<file path="config.mk">
export PLATFORM = asap7
export DESIGN_NAME = tc_pl_cap_crc_acc
export DESIGN_NICKNAME = d
export VERILOG_FILES = /design/src/rtl/tc_pl_cap_crc_acc.sv
export SDC_FILE = /design/constraint.sdc
export NUM_CORES = 1
export LEC_CHECK = 0
export ABC_CLOCK_PERIOD_IN_PS = 620
export BUFFER_PORTS_ARGS = -buffer_cell BUFx2_ASAP7_75t_R
export CORE_ASPECT_RATIO = 0.6
export CORE_MARGIN = 1
export CORE_UTILIZATION = 55
export CORNER = BC
export DETAILED_ROUTE_END_ITERATION = 16
export PLACE_DENSITY = 0.8
export SYNTH_ARGS = -nofsm -noshare
export SYNTH_HDL_FRONTEND = slang
export SYNTH_SLANG_ARGS = --single-unit
</file>
<file path="constraint.sdc">
# times in ps, capacitances in fF
create_clock -name clk -period 620 [get_ports clk]
set_clock_uncertainty 15 [all_clocks]
set_input_delay 31 -clock clk [delete_from_list [all_inputs] [get_ports clk]]
set_output_delay 31 -clock clk [all_outputs]
set_load 2 [all_outputs]
</file>
<file path="src/rtl/tc_pl_cap_crc_acc.sv">
// Capture-path CRC-32/MPEG-2 accumulator: folds one DATA_W word per cycle, MSB first.
// Optional word counter / length check is built when CAP_CRC_WORD_CNT_EN is defined.
module tc_pl_cap_crc_acc #(
  parameter int CRC_W  = 32,
  parameter int DATA_W = 64
) (
  input  logic              clk,
  input  logic              rst,
  input  logic              crc_en,
  input  logic [DATA_W-1:0] crc0_data,
  input  logic              crc0_data_valid,
  input  logic              tacp_cmpt,
`ifdef CAP_CRC_WORD_CNT_EN
  input  logic [31:0]       cap_len,
  output logic [31:0]       crc_word_cnt,
  output logic              crc_len_err,
`endif
  output logic [CRC_W-1:0]  crc_result,
  output logic              crc_done
);

  localparam logic [CRC_W-1:0] POLY = CRC_W'(32'h04C1_1DB7);
  localparam logic [CRC_W-1:0] INIT = {CRC_W{1'b1}};

  typedef enum logic [1:0] {S_IDLE, S_ACC, S_FIN, S_DONE} state_t;

  state_t           state    = S_IDLE;
  logic [CRC_W-1:0] crc_q    = INIT;
  logic [CRC_W-1:0] result_q = '0;
  logic             done_q   = 1'b0;
  // Set only while crc_en is low, so a reset mid-transfer waits for a fresh enable.
  logic             armed    = 1'b0;

`ifdef CAP_CRC_WORD_CNT_EN
  logic [31:0] cnt_q     = '0;
  logic [31:0] cap_len_q = '0;
  logic        len_err_q = 1'b0;

  assign crc_word_cnt = cnt_q;
  assign crc_len_err  = len_err_q;
`endif

  assign crc_result = result_q;
  assign crc_done   = done_q;

  // Serial LFSR unrolled across the full word, bit DATA_W-1 entering first.
  function automatic logic [CRC_W-1:0] fold(input logic [CRC_W-1:0] c_in,
                                            input logic [DATA_W-1:0] d);
    logic [CRC_W-1:0] c;
    c = c_in;
    for (int i = DATA_W - 1; i >= 0; i--) begin
      if (c[CRC_W-1] ^ d[i]) c = (c << 1) ^ POLY;
      else                   c = c << 1;
    end
    return c;
  endfunction

  always_ff @(posedge clk) begin
    if (rst) begin
      state    <= S_IDLE;
      crc_q    <= INIT;
      result_q <= '0;
      done_q   <= 1'b0;
      armed    <= 1'b0;
`ifdef CAP_CRC_WORD_CNT_EN
      cnt_q     <= '0;
      cap_len_q <= '0;
      len_err_q <= 1'b0;
`endif
    end else if (!crc_en) begin
      state    <= S_IDLE;
      crc_q    <= INIT;
      result_q <= '0;
      done_q   <= 1'b0;
      armed    <= 1'b1;
`ifdef CAP_CRC_WORD_CNT_EN
      cnt_q     <= '0;
      cap_len_q <= cap_len;
      len_err_q <= 1'b0;
`endif
    end else begin
      case (state)
        S_IDLE: begin
          crc_q <= INIT;
          if (armed) state <= S_ACC;
        end
        S_ACC: begin
          if (crc0_data_valid) begin
            crc_q <= fold(crc_q, crc0_data);
`ifdef CAP_CRC_WORD_CNT_EN
            if (cnt_q != 32'hFFFF_FFFF) cnt_q <= cnt_q + 32'd1;
`endif
          end
          if (tacp_cmpt) state <= S_FIN;
        end
        S_FIN: begin
          result_q <= crc_q;
          done_q   <= 1'b1;
`ifdef CAP_CRC_WORD_CNT_EN
          len_err_q <= (cnt_q != cap_len_q);
`endif
          state    <= S_DONE;
        end
        S_DONE: begin
          state <= S_DONE;
        end
        default: state <= S_IDLE;
      endcase
    end
  end

endmodule

</file>
# Word-level counts from Yosys, hierarchy flattened
# Cells that the tools add are included.
dict set report classes {
  eq_ne 6
  mux 321
  bitwise 129
  reduce_logical 6
}
# operator n
set ops {}
lappend ops {{$mux W32} 253}
lappend ops {{$mux W27} 64}
lappend ops {{$not A14 Y14} 64}
lappend ops {{$pmux W32 S2} 1}
lappend ops {{$xor A1 B1 Y1} 64}
lappend ops {{$ne A2 B2 Y1 const B} 3}
lappend ops {{$pmux W2 S3} 1}
lappend ops {{$eq A2 B2 Y1 const B} 2}
lappend ops {{$mux W2} 2}
lappend ops {{$reduce_and A2 Y1} 2}
lappend ops {{$reduce_or A2 Y1} 2}
lappend ops {{$eq A2 B1 Y1 const B} 1}
lappend ops {{$logic_not A2 Y1} 1}
lappend ops {{$reduce_bool A2 Y1} 1}
lappend ops {{$not A1 Y1} 1}
dict set report word_totals {
  regBits 68
  output_inout_bits 33
}

# Depth between registers and ports, before layout
# Gate-level depths: netlist (run 1).
dict set report logic_depth {
  ltp_word 382
  depth_mapped 21
  ltp_nobuf 21
}

# Worst setup path after synthesis (run 1)
# No wires, ideal clock.
dict set report synth_path {
  path_kind {register to register}
  start {register crc_q[28]}
  end {register crc_q[11]}
  arrival_time_ps 636.6
  path_slack_ps -45.3
  stages_incl_launch_ff 22
  path_buffers 0
  synth_period_minus_slack_ps 665.3
  cell_sequence {DFFHQNx1 > XNOR2x2 > XOR2x2 > XNOR2x2 > XOR2x2 > XNOR2x2 > XOR2x2 > XNOR2x1 > XNOR2x2 > XOR2x2 > XNOR2x1 > XNOR2x1 > XNOR2x2 > XNOR2x1 > XOR2x2 > XNOR2x1 > XNOR2x1 > XNOR2x2 > XNOR2x2 > XNOR2x1 > XNOR2x2 > AOI22x1}
}
dict set report synth_via {
  elab_chain_len 331
  elab_cells_between_ends 418
}
# item line_no
set synth_rtl {}
lappend synth_rtl {{start, declared} 28} ;# logic [CRC_W-1:0] crc_q = INIT;
lappend synth_rtl {{start signal, assigned} 89} ;# crc_q <= fold(crc_q, crc0_data);
lappend synth_rtl {{$mux W32 (*)} 88} ;# if (crc0_data_valid) begin
lappend synth_rtl {{$mux W32 (*)} 82} ;# case (state)
lappend synth_rtl {{$mux W32 (*)} 70} ;# end else if (!crc_en) begin
lappend synth_rtl {{$mux W32 (*)} 59} ;# if (rst) begin
lappend synth_rtl {{$mux W32 (*)} 88}
lappend synth_rtl {{$mux W32 (*)} 82}
lappend synth_rtl {{$mux W32 (*)} 70}
lappend synth_rtl {{$mux W32 (*)} 59}
lappend synth_rtl {{[315 not listed]} -}
lappend synth_rtl {{$mux W32 (*)} 88}
lappend synth_rtl {{$mux W32 (*)} 82}
lappend synth_rtl {{$mux W32 (*)} 70}
lappend synth_rtl {{$mux W32 (*)} 59}
lappend synth_rtl {{$not A14 Y14 (no line) or $xor A1 B1 Y1 (tied branches)} -}
lappend synth_rtl {{$mux W27 (*)} 52} ;# if (c[CRC_W-1] ^ d[i]) c = (c << 1) ^ POLY;
lappend synth_rtl {{$mux W32 (*)} 88}
lappend synth_rtl {{$pmux W32 S2 (*)} 82}
# Every way passes the cells marked *; elsewhere a longest branch is shown, timed or not. The select of a mux whose other input is x is not followed.
# A chain may end at the register's enable or synchronous reset.

# Worst setup path after layout (run 1)
dict set report layout_path {
  start {register crc_q[28]}
  end {register crc_q[27]}
}
dict set report layout_via {
  elab_chain_len 329
  elab_cells_between_ends 407
}
# item line_no
set layout_rtl {}
lappend layout_rtl {{$mux W32 (*)} 88}
lappend layout_rtl {{$mux W32 (*)} 82}
lappend layout_rtl {{$mux W32 (*)} 70}
lappend layout_rtl {{$mux W32 (*)} 59}
lappend layout_rtl {{$mux W32 (*)} 88}
lappend layout_rtl {{$mux W32 (*)} 82}
lappend layout_rtl {{$mux W32 (*)} 70}
lappend layout_rtl {{$mux W32 (*)} 59}
lappend layout_rtl {{[313 not listed]} -}
lappend layout_rtl {{$not A14 Y14 (no line) or $xor A1 B1 Y1 (tied branches)} -}
lappend layout_rtl {{$mux W27 (*)} 52}
lappend layout_rtl {{$mux W32 (*)} 88}
lappend layout_rtl {{$mux W32 (*)} 82}
lappend layout_rtl {{$mux W32 (*)} 70}
lappend layout_rtl {{$mux W32 (*)} 59}
lappend layout_rtl {{$mux W32 (*)} 88}
lappend layout_rtl {{$pmux W32 S2 (*)} 82}
# Marked as above.

==> flow_summary_export.csv, run 1 <==
group,metric,value,unit
cells_and_area,area_delta_synth_final,24.7,%
cells_and_area,drive_gt1_share,78.6,%
critical_path,cp.depth,23,
timing,report.final.slew_viol_count,0,
placement,place_congestion,0.625,
critical_path,crit_fanout,7,
critical_path,arrival,668,ps
detailed_routing,first_pass_iters,4,
critical_path,r2r_slack,-28,ps
synth,synth_top_area_share,50.3,%
synth,syn_area,134,um2
synth,ys_warn_count,1,
timing,tns,-643,ps
timing,min_period,648,ps
clock_tree,path_clk_slew,13,ps
critical_path,cpLargestDelayFamily,"XOR/XNOR gates",
critical_path,path_cells,"XNOR2x2, XOR2x2, XNOR2x2, XOR2x2, XOR2x2, XNOR2x2, XNOR2x2, XNOR2x1, XOR2x1, XNOR2x2, BUFx6f, XOR2x2, XNOR2x1, XNOR2x2, BUFx3, XNOR2x2, XOR2x2, XNOR2x1, XNOR2x2, XNOR2x2, XNOR2x1, AO22x2, NAND2x1",
run_status,violations,"setup timing",
job,drv_cap,0,
grt,grt_pass1_wl,4560,um
critical_path,timing.rr.start,"crc_q[28]",
synth,ys.flop_type,"DFFHQNx1",
min_path,hold-path-endpoint,"armed",
synth,syn_inst,856,
placement,dpl.hpwl,2620,um
critical_path,required,640,ps
clock_tree,cts_tree,"built",
grt,grt_util_all_layers,12.1,%
detailed_routing,drtAntennaViolNets,0,
timing,period_share,104,%
cells_and_area,multi_input_area,111,um2
critical_path,critPathKind,"flip-flop to flip-flop",
min_path,hold_path_depth,4,
grt,grtUsagem4,4.07,%
clock_tree,clkLatencyLatePin,50,ps
run_status,status,"finished with violations",
detailed_routing,drt-m2-wl,1280,um
detailed_routing,wl_m3,1320,um
critical_path,critPathMostFrequentCell,"XNOR2x2",
synth,syn_nets,925,
timing,rsz0062_at_grt,"true",
critical_path,reg2regPathDepth,23,
synth,syn_avg_cell_area,0.156,um2
die,row_count,44,
cells_and_area,num_antenna_cells,0,
synth,synth-seq-cells,68,
timing,fmaxAchievable,1.54,GHz
die,core,239,um2
cells_and_area,regArea,19.8,um2
grt,grt_use_m3,21.2,%
clock_tree,clockBufferDepth,2,
timing,slew_headroom,31.2,%
cells_and_area,nets,1255,
synth,netlist_top_cells_area,"XNOR2x2 50%, DFFHQNx1 15%, XOR2x2 13%",
die,die_y,14.1,um
clock_tree,cts_sinks,68,
cells_and_area,final_cell_mix,"419 x XNOR2x2, 214 x BUFx3, 112 x XOR2x2",
clock_tree,cts_root_buffer,"BUFx4",
detailed_routing,m4WireLength,437,um
die,die_x,22.1,um
clock_tree,numCtsBuffers,9,
clock_tree,h-tree-depth,3,
placement,io_buffers,101,
min_path,min_path_type,"input pin to flip-flop",
detailed_routing,wl_per_cell,2.42,um
grt,grt-ovfl-total,0,
grt,grt_start_max_net_pins,66,
detailed_routing,finalWirelength,3100,um
synth,ys_seq_area_share,14.8,%
synth,yosys.area.top_type,"XNOR2x2",
min_path,hold_start,"crc_en",
die,die-area,311,um2
die,pin_count,102,
critical_path,end_kind,"flip-flop",
timing,report.final.hold_viol_count,0,
detailed_routing,dr.first_iter.drc_count,163,
critical_path,crit_buf_inv,2,
grt,grt_pass1_vias,8182,
timing,setup_viol,31,
cells_and_area,layout_commonest_cell,"XNOR2x2",
critical_path,critPathSlowestCell,"DFFHQNx1",
detailed_routing,post_drt_via_cell_ratio,6.87,
critical_path,cp-start-kind,"flip-flop",
detailed_routing,num_vias,8783,
critical_path,slowest_delay,43,ps
detailed_routing,drc_errors,0,
synth,synthArstFlopShare,0,%
cells_and_area,n_fill_cell,947,
die,initial_core_util,56.0,%
timing,worst-slew-pin-transition,220,ps
critical_path,r2r-end,"crc_q[27]",
grt,grt_busiest_layer,"M2",
timing,fin_ws,-27.7,ps
synth,synth_cell_types,21,
grt,m2_usage,32.3,%
==> flip-flops by register name (all words and copies together), names as in the netlist <==
signal	count
crc_q	32
crc_done	1
state	2
crc_result	32
armed	1
==> cells by family after synthesis <==
group | count (synthesis) | share of synthesized area (%)
AOI/OAI and AO/OA | 73 | 6.62
DFF | 68 | 14.8
and+or+nand+nor | 65 | 4.27
buffers and inverters | 55 | 2.20
xor gates and xnor gates | 595 | 72.1
==> synth_stat cells, types with 3 or more instances <==
cell type    n
OA21x2       3
AND3x1       3
AOI21x1      3
NAND2x1     54
DFFHQNx1    68
XOR2x2     112
AO22x1      16
AO21x1       5
XNOR2x1     62
INVx1       37
AOI22x1     10
OAI21x1      3
OA211x2     33
XNOR2x2    419
BUFx2       17
AND2x2       4
==> layout make-up <==
type                            instances  share of cell area, %
Tap cell                               88                   1.54
Sequential cell                        68                   11.9
Multi-Input combinational cell        733                   66.7
Inverter                               37                  0.971
Clock buffer                           12                   1.51
Timing Repair Buffer                  337                   17.2
Clock inverter                          4                  0.192
==> per-stage QoR <==
step           setup slack, ps  cell area, um2  utilization, %  hold slack [ps]  cells
2_1_floorplan            -42.5             134               -             10.7    856
3_3_place_gp             -18.4             160            67.0             20.1   1222
3_5_place_dp             -25.0             160            67.0             21.1   1222
4_1_cts                  -21.9             166            69.4            0.605   1269
5_1_grt                  -36.1             167            69.9             1.83   1279
6_report                 -27.7             167            69.9             3.04   1279
==> metal layers <==
layer / vias up / part of all wire, %
M7: - / 0
M6: 0 / 0
M5: 0 / 1.8
M4: 88 / 14
M3: 587 / 43
M2: 4892 / 41
M1: 3216 / -
==> worst max-delay path by stage <==
stage | startpoint | to | slack (ps)
after floorplan | crc_q[29] | crc_q[6] | -42
final | crc_q[28] | crc_q[27] | -28
after CTS | crc_q[28] | crc_q[27] | -22
after global routing | crc_q[28] | crc_q[27] | -36
after detailed placement | crc_q[28] | crc_q[5] | -25
after global placement | crc0_data[60] | crc_q[17] | -18
==> timing repair <==
action / in CTS / in global routing
setup endpoints to repair: 32 / 32
gates resized for setup: 5 / 5
endpoints found under the hold margin: 7 / 0
gates cloned: 0 / 0
pin swaps: 73 / 33
setup buffers: 24 / 10
hold buffers: 7 / 0
==> worst min-delay path: cells and delay by family <==
family                 cells  cell delay (ps)
buffers and inverters      3               38
AO/OA/AOI/OAI              1                8
Power of run 1 is left out: the tool's default activity adds up to more than one toggle a clock period on the data nets, which glitch-free logic cannot reach.
==> inputs of run 2 (changes only) <==
SKIP_LAST_GASP = 1   (was not set)
==> flow_summary_export.csv, run 2 (same netlist as run 1, synthesis figures left out) <==
group,metric,value,unit
die,initial_core_util,56.0,%
detailed_routing,num_vias,8828,
run_status,status,"finished with violations",
timing,rsz0062_at_grt,"true",
critical_path,crit_fanout,7,
detailed_routing,drt-m2-wl,1270,um
critical_path,required,641,ps
clock_tree,path_clk_slew,12,ps
cells_and_area,num_antenna_cells,0,
cells_and_area,drive_gt1_share,78.6,%
critical_path,cp-start-kind,"flip-flop",
critical_path,critPathKind,"flip-flop to flip-flop",
cells_and_area,n_fill_cell,949,
critical_path,r2r_slack,-28,ps
clock_tree,cts_root_buffer,"BUFx4",
cells_and_area,regArea,19.8,um2
timing,report.final.slew_viol_count,0,
job,drv_cap,0,
detailed_routing,wl_m3,1340,um
timing,worst-slew-pin-transition,218,ps
detailed_routing,drtAntennaViolNets,0,
timing,min_period,648,ps
placement,dpl.hpwl,2620,um
timing,fmaxAchievable,1.54,GHz
timing,setup_viol,31,
placement,place_congestion,0.625,
die,row_count,44,
critical_path,end_kind,"flip-flop",
timing,slew_headroom,31.9,%
grt,grt_pass1_vias,8182,
cells_and_area,area_delta_synth_final,24.7,%
timing,period_share,104,%
placement,post-place-ws,-25.0,ps
timing,report.final.hold_viol_count,0,
clock_tree,h-tree-depth,3,
grt,grt_util_all_layers,12.1,%
cells_and_area,nets,1255,
cells_and_area,final_cell_mix,"419 x XNOR2x2, 214 x BUFx3, 112 x XOR2x2",
cells_and_area,multi_input_area,111,um2
die,core,239,um2
placement,place_inst,1222,
clock_tree,cts_tree,"built",
die,die-area,311,um2
placement,io_buffers,101,
cells_and_area,stdcell_count,1279,
detailed_routing,drc_errors,0,
clock_tree,clockBufferDepth,2,
detailed_routing,dr.first_iter.drc_count,162,
die,die_y,14.1,um
die,pin_count,102,
clock_tree,numCtsBuffers,9,
grt,grt_start_max_net_pins,66,
cells_and_area,post-route-util,69.9,%
run_status,violations,"setup timing",
min_path,min_path_type,"input pin to flip-flop",
grt,grt_pass1_wl,4560,um
die,die_x,22.1,um
detailed_routing,wl_per_cell,2.43,um
grt,grt-ovfl-total,0,
timing,timing.hold.ws,2.70,ps
clock_tree,cts_sinks,68,
detailed_routing,post_drt_via_cell_ratio,6.90,
detailed_routing,finalWirelength,3110,um
timing,fin_ws,-27.6,ps
cells_and_area,layout_commonest_cell,"XNOR2x2",
detailed_routing,m4WireLength,439,um
detailed_routing,first_pass_iters,4,
critical_path,arrival,669,ps
clock_tree,clkLatencyLatePin,50,ps
-- run 2: cell counts in the layout (fill, tap and decap cells not counted) --
Identical to the previous run, type by type.
-- run 2: critical path: stages (launching register included) --
cell and delay, ps:
DFFHQNx1 43, XNOR2x2 34, XOR2x2 30, XNOR2x2 28, XOR2x2 28, XOR2x2 29
XNOR2x2 39, XNOR2x2 27, XNOR2x2 25, XNOR2x2 24, XNOR2x2 29, XNOR2x1 18
XNOR2x2 32, XOR2x2 27, XOR2x2 31, XNOR2x1 22, XNOR2x2 37, XOR2x2 32
XNOR2x2 22, XNOR2x2 26, XNOR2x1 16, AOI22x1 10
-- run 2: cell type report --
| class | count | share of cell area [%] |
|---|---|---|
| timing repair buffer | 337 | 17.2 |
| clock inverter | 4 | 0.192 |
| inverter | 37 | 0.971 |
| tap | 88 | 1.54 |
| clock buffer | 12 | 1.51 |
| sequential | 68 | 11.9 |
| multi-input combinational | 733 | 66.7 |
-- run 2: path summary, 6_finish.rpt --
check                                from   endpoint  cells past startpoint
worst max-delay path            crc_q[28]  crc_q[13]                     21
worst min-delay path               crc_en      armed                      4
worst max register to register  crc_q[28]  crc_q[13]                     21
worst min register to register   crc_q[5]   crc_q[5]                      1
-- run 2: timing repair --
action	CTS	global route
gates resized for setup	5	5
endpoints found under the hold margin	7	0
hold buffers	7	0
setup buffers	24	10
pin swaps	72	37
setup endpoints to repair	32	32
-- run 2: through the flow --
step,instance area (um2),setup TNS (ps)
after floorplan,134,-940
after global placement,160,-288
after detailed placement,160,-489
after CTS,166,-461
after global routing,167,-850
final,167,-631
-- run 2: layer usage --
layer / GRT usage (%) / share of wire [%] / up-vias
M5: 1.24 / 2.0 / 2
M1: - / - / 3219
M6: 0 / 0 / 0
M2: 32.3 / 41 / 4928
M3: 21.2 / 43 / 591
M4: 4.07 / 14 / 88
M7: 0 / 0 / -
Power of run 2 is left out for the same reason.
==> inputs of run 3 (changes only) <==
==> constraint.sdc (replaced) <==
# times in ps, capacitances in fF
create_clock -name clk -period 620 [get_ports clk]
set_clock_uncertainty 15 [all_clocks]
set_input_delay 93 -clock clk [delete_from_list [all_inputs] [get_ports clk]]
set_output_delay 93 -clock clk [all_outputs]
set_load 2 [all_outputs]
==> flow_summary_export.csv, run 3 (same netlist as run 1, synthesis figures left out) <==
group,metric,value,unit
min_path,hold_path_depth,1,
clock_tree,clkLatencyLatePin,49,ps
cells_and_area,n_fill_cell,943,
critical_path,arrival,668,ps
placement,dpl.hpwl,2640,um
detailed_routing,post_drt_via_cell_ratio,7.01,
min_path,min_path_type,"flip-flop to flip-flop",
cells_and_area,nets,1269,
cells_and_area,post-route-util,70.5,%
timing,report.final.hold_viol_count,0,
cells_and_area,layout_commonest_cell,"XNOR2x2",
placement,dpl_cell_area,161,um2
detailed_routing,wl_per_cell,2.47,um
critical_path,r2r_slack,-20,ps
grt,grt_util_all_layers,12.4,%
min_path,hold_start,"armed",
clock_tree,h-tree-depth,3,
timing,fin_ws,-28.4,ps
timing,timing.hold.ws,20.8,ps
detailed_routing,drtAntennaViolNets,0,
die,die_y,14.1,um
placement,io_buffers,101,
job,drv_cap,0,
cells_and_area,final_area,168,um2
clock_tree,cts_sinks,68,
detailed_routing,finalWirelength,3200,um
run_status,violations,"setup timing",
critical_path,cp-start-kind,"input pin",
detailed_routing,m4WireLength,430,um
critical_path,critPathKind,"input pin to flip-flop",
die,initial_core_util,56.0,%
die,row_count,44,
critical_path,r2r-end,"crc_q[28]",
detailed_routing,wl_m3,1460,um
critical_path,crit_fanout,4,
critical_path,end_kind,"flip-flop",
detailed_routing,dr.first_iter.drc_count,110,
critical_path,required,639,ps
die,die-area,311,um2
grt,grt_pass1_vias,8289,
timing,period_share,105,%
die,pin_count,102,
timing,slew_headroom,33.3,%
clock_tree,cts_root_buffer,"BUFx4",
timing,fmaxAchievable,1.54,GHz
min_path,hold-path-endpoint,"armed",
critical_path,reg2regPathDepth,24,
critical_path,timing.rr.start,"crc_q[29]",
detailed_routing,first_pass_iters,4,
clock_tree,path_clk_slew,17,ps
cells_and_area,num_antenna_cells,0,
grt,grt_pass1_wl,4650,um
grt,grt_start_max_net_pins,66,
timing,setup_viol,32,
timing,min_period,648,ps
grt,grt-ovfl-total,0,
timing,worst-slew-pin-transition,213,ps
cells_and_area,final_cell_mix,"419 x XNOR2x2, 234 x BUFx3, 112 x XOR2x2",
detailed_routing,drt-m2-wl,1230,um
die,die_x,22.1,um
clock_tree,numCtsBuffers,9,
run_status,status,"finished with violations",
detailed_routing,drc_errors,0,
cells_and_area,drive_gt1_share,79.1,%
placement,place_congestion,0.616,
cells_and_area,area_delta_synth_final,25.8,%
clock_tree,clockBufferDepth,2,
clock_tree,cts_tree,"built",
timing,rsz0062_at_grt,"true",
detailed_routing,num_vias,9053,
die,core,239,um2
timing,report.final.slew_viol_count,0,
[run 3: changes by cell type in the layout (fill, tap and decap cells not counted), moves of 2 or more]
cell	previous run	this run
BUFx3	214	234
AO22x1	6	4
AO22x2	10	12
INVx3	3	1
BUFx6f	13	18
BUFx2	108	97
BUFx24	1	3
BUFx10	8	0
BUFx4	1	9
[run 3: worst max path at each step]
stage,to,cells after the start,slack [ps],startpoint
6_report,crc_q[28],25,-28,crc0_data[63]
3_5_place_dp,crc_q[12],22,-74,crc0_data[61]
4_1_cts,crc_q[13],22,-22,crc0_data[60]
5_1_grt,crc_q[12],23,-34,crc0_data[63]
3_3_place_gp,crc_q[13],22,-67,crc0_data[61]
2_1_floorplan,crc_q[11],21,-88,crc0_data[60]
[run 3: metrics by stage]
stage	std cells	worst slack, ps	TNS (ps)
5_1_grt	1292	-33.7	-853
3_3_place_gp	1239	-66.9	-1967
2_1_floorplan	856	-88.2	-2405
6_report	1292	-28.4	-690
4_1_cts	1277	-21.7	-465
3_5_place_dp	1239	-73.6	-2181
[run 3: routing by layer]
metal,up-vias,share of wire (%),GRT usage (%)
M6,0,0.031,0
M3,677,46,23.7
M2,5023,39,30.9
M1,3246,-,-
M7,-,0,0
M5,4,2.2,1.56
M4,103,13,3.77
[run 3: final cells by class]
type | instances | area, um2 | area share [%]
inverter | 37 | 1.63 | 0.971
timing repair buffer | 351 | 30.4 | 18.1
clock buffer | 13 | 2.46 | 1.46
multi-input combinational | 733 | 111 | 66.1
tap | 88 | 2.57 | 1.53
sequential | 68 | 19.8 | 11.8
clock inverter | 2 | 0.175 | 0.104
[run 3: what timing repair did]
item                                    4_1_cts  5_1_grt
gates resized for setup                      21        5
endpoints found under the setup margin       32       32
hold buffers                                  0        0
setup buffers                                23       15
pin swaps                                   103       41
[run 3: worst max-delay path, stage by stage]
cell     delay [ps]
BUFx4f           10
XNOR2x2          30
XOR2x2           32
XOR2x2           29
XNOR2x1          20
XNOR2x1          22
XOR2x2           32
BUFx6f           15
XNOR2x1          20
XNOR2x2          31
XOR2x2           28
XNOR2x1          19
XNOR2x1          25
BUFx3            18
XNOR2x2          25
XNOR2x2          26
BUFx3            16
XNOR2x2          25
XNOR2x2          23
XNOR2x2          25
XNOR2x2          21
XNOR2x2          26
XNOR2x1          17
AO22x2           20
NAND2x1           8
Power of run 3 is left out for the same reason.
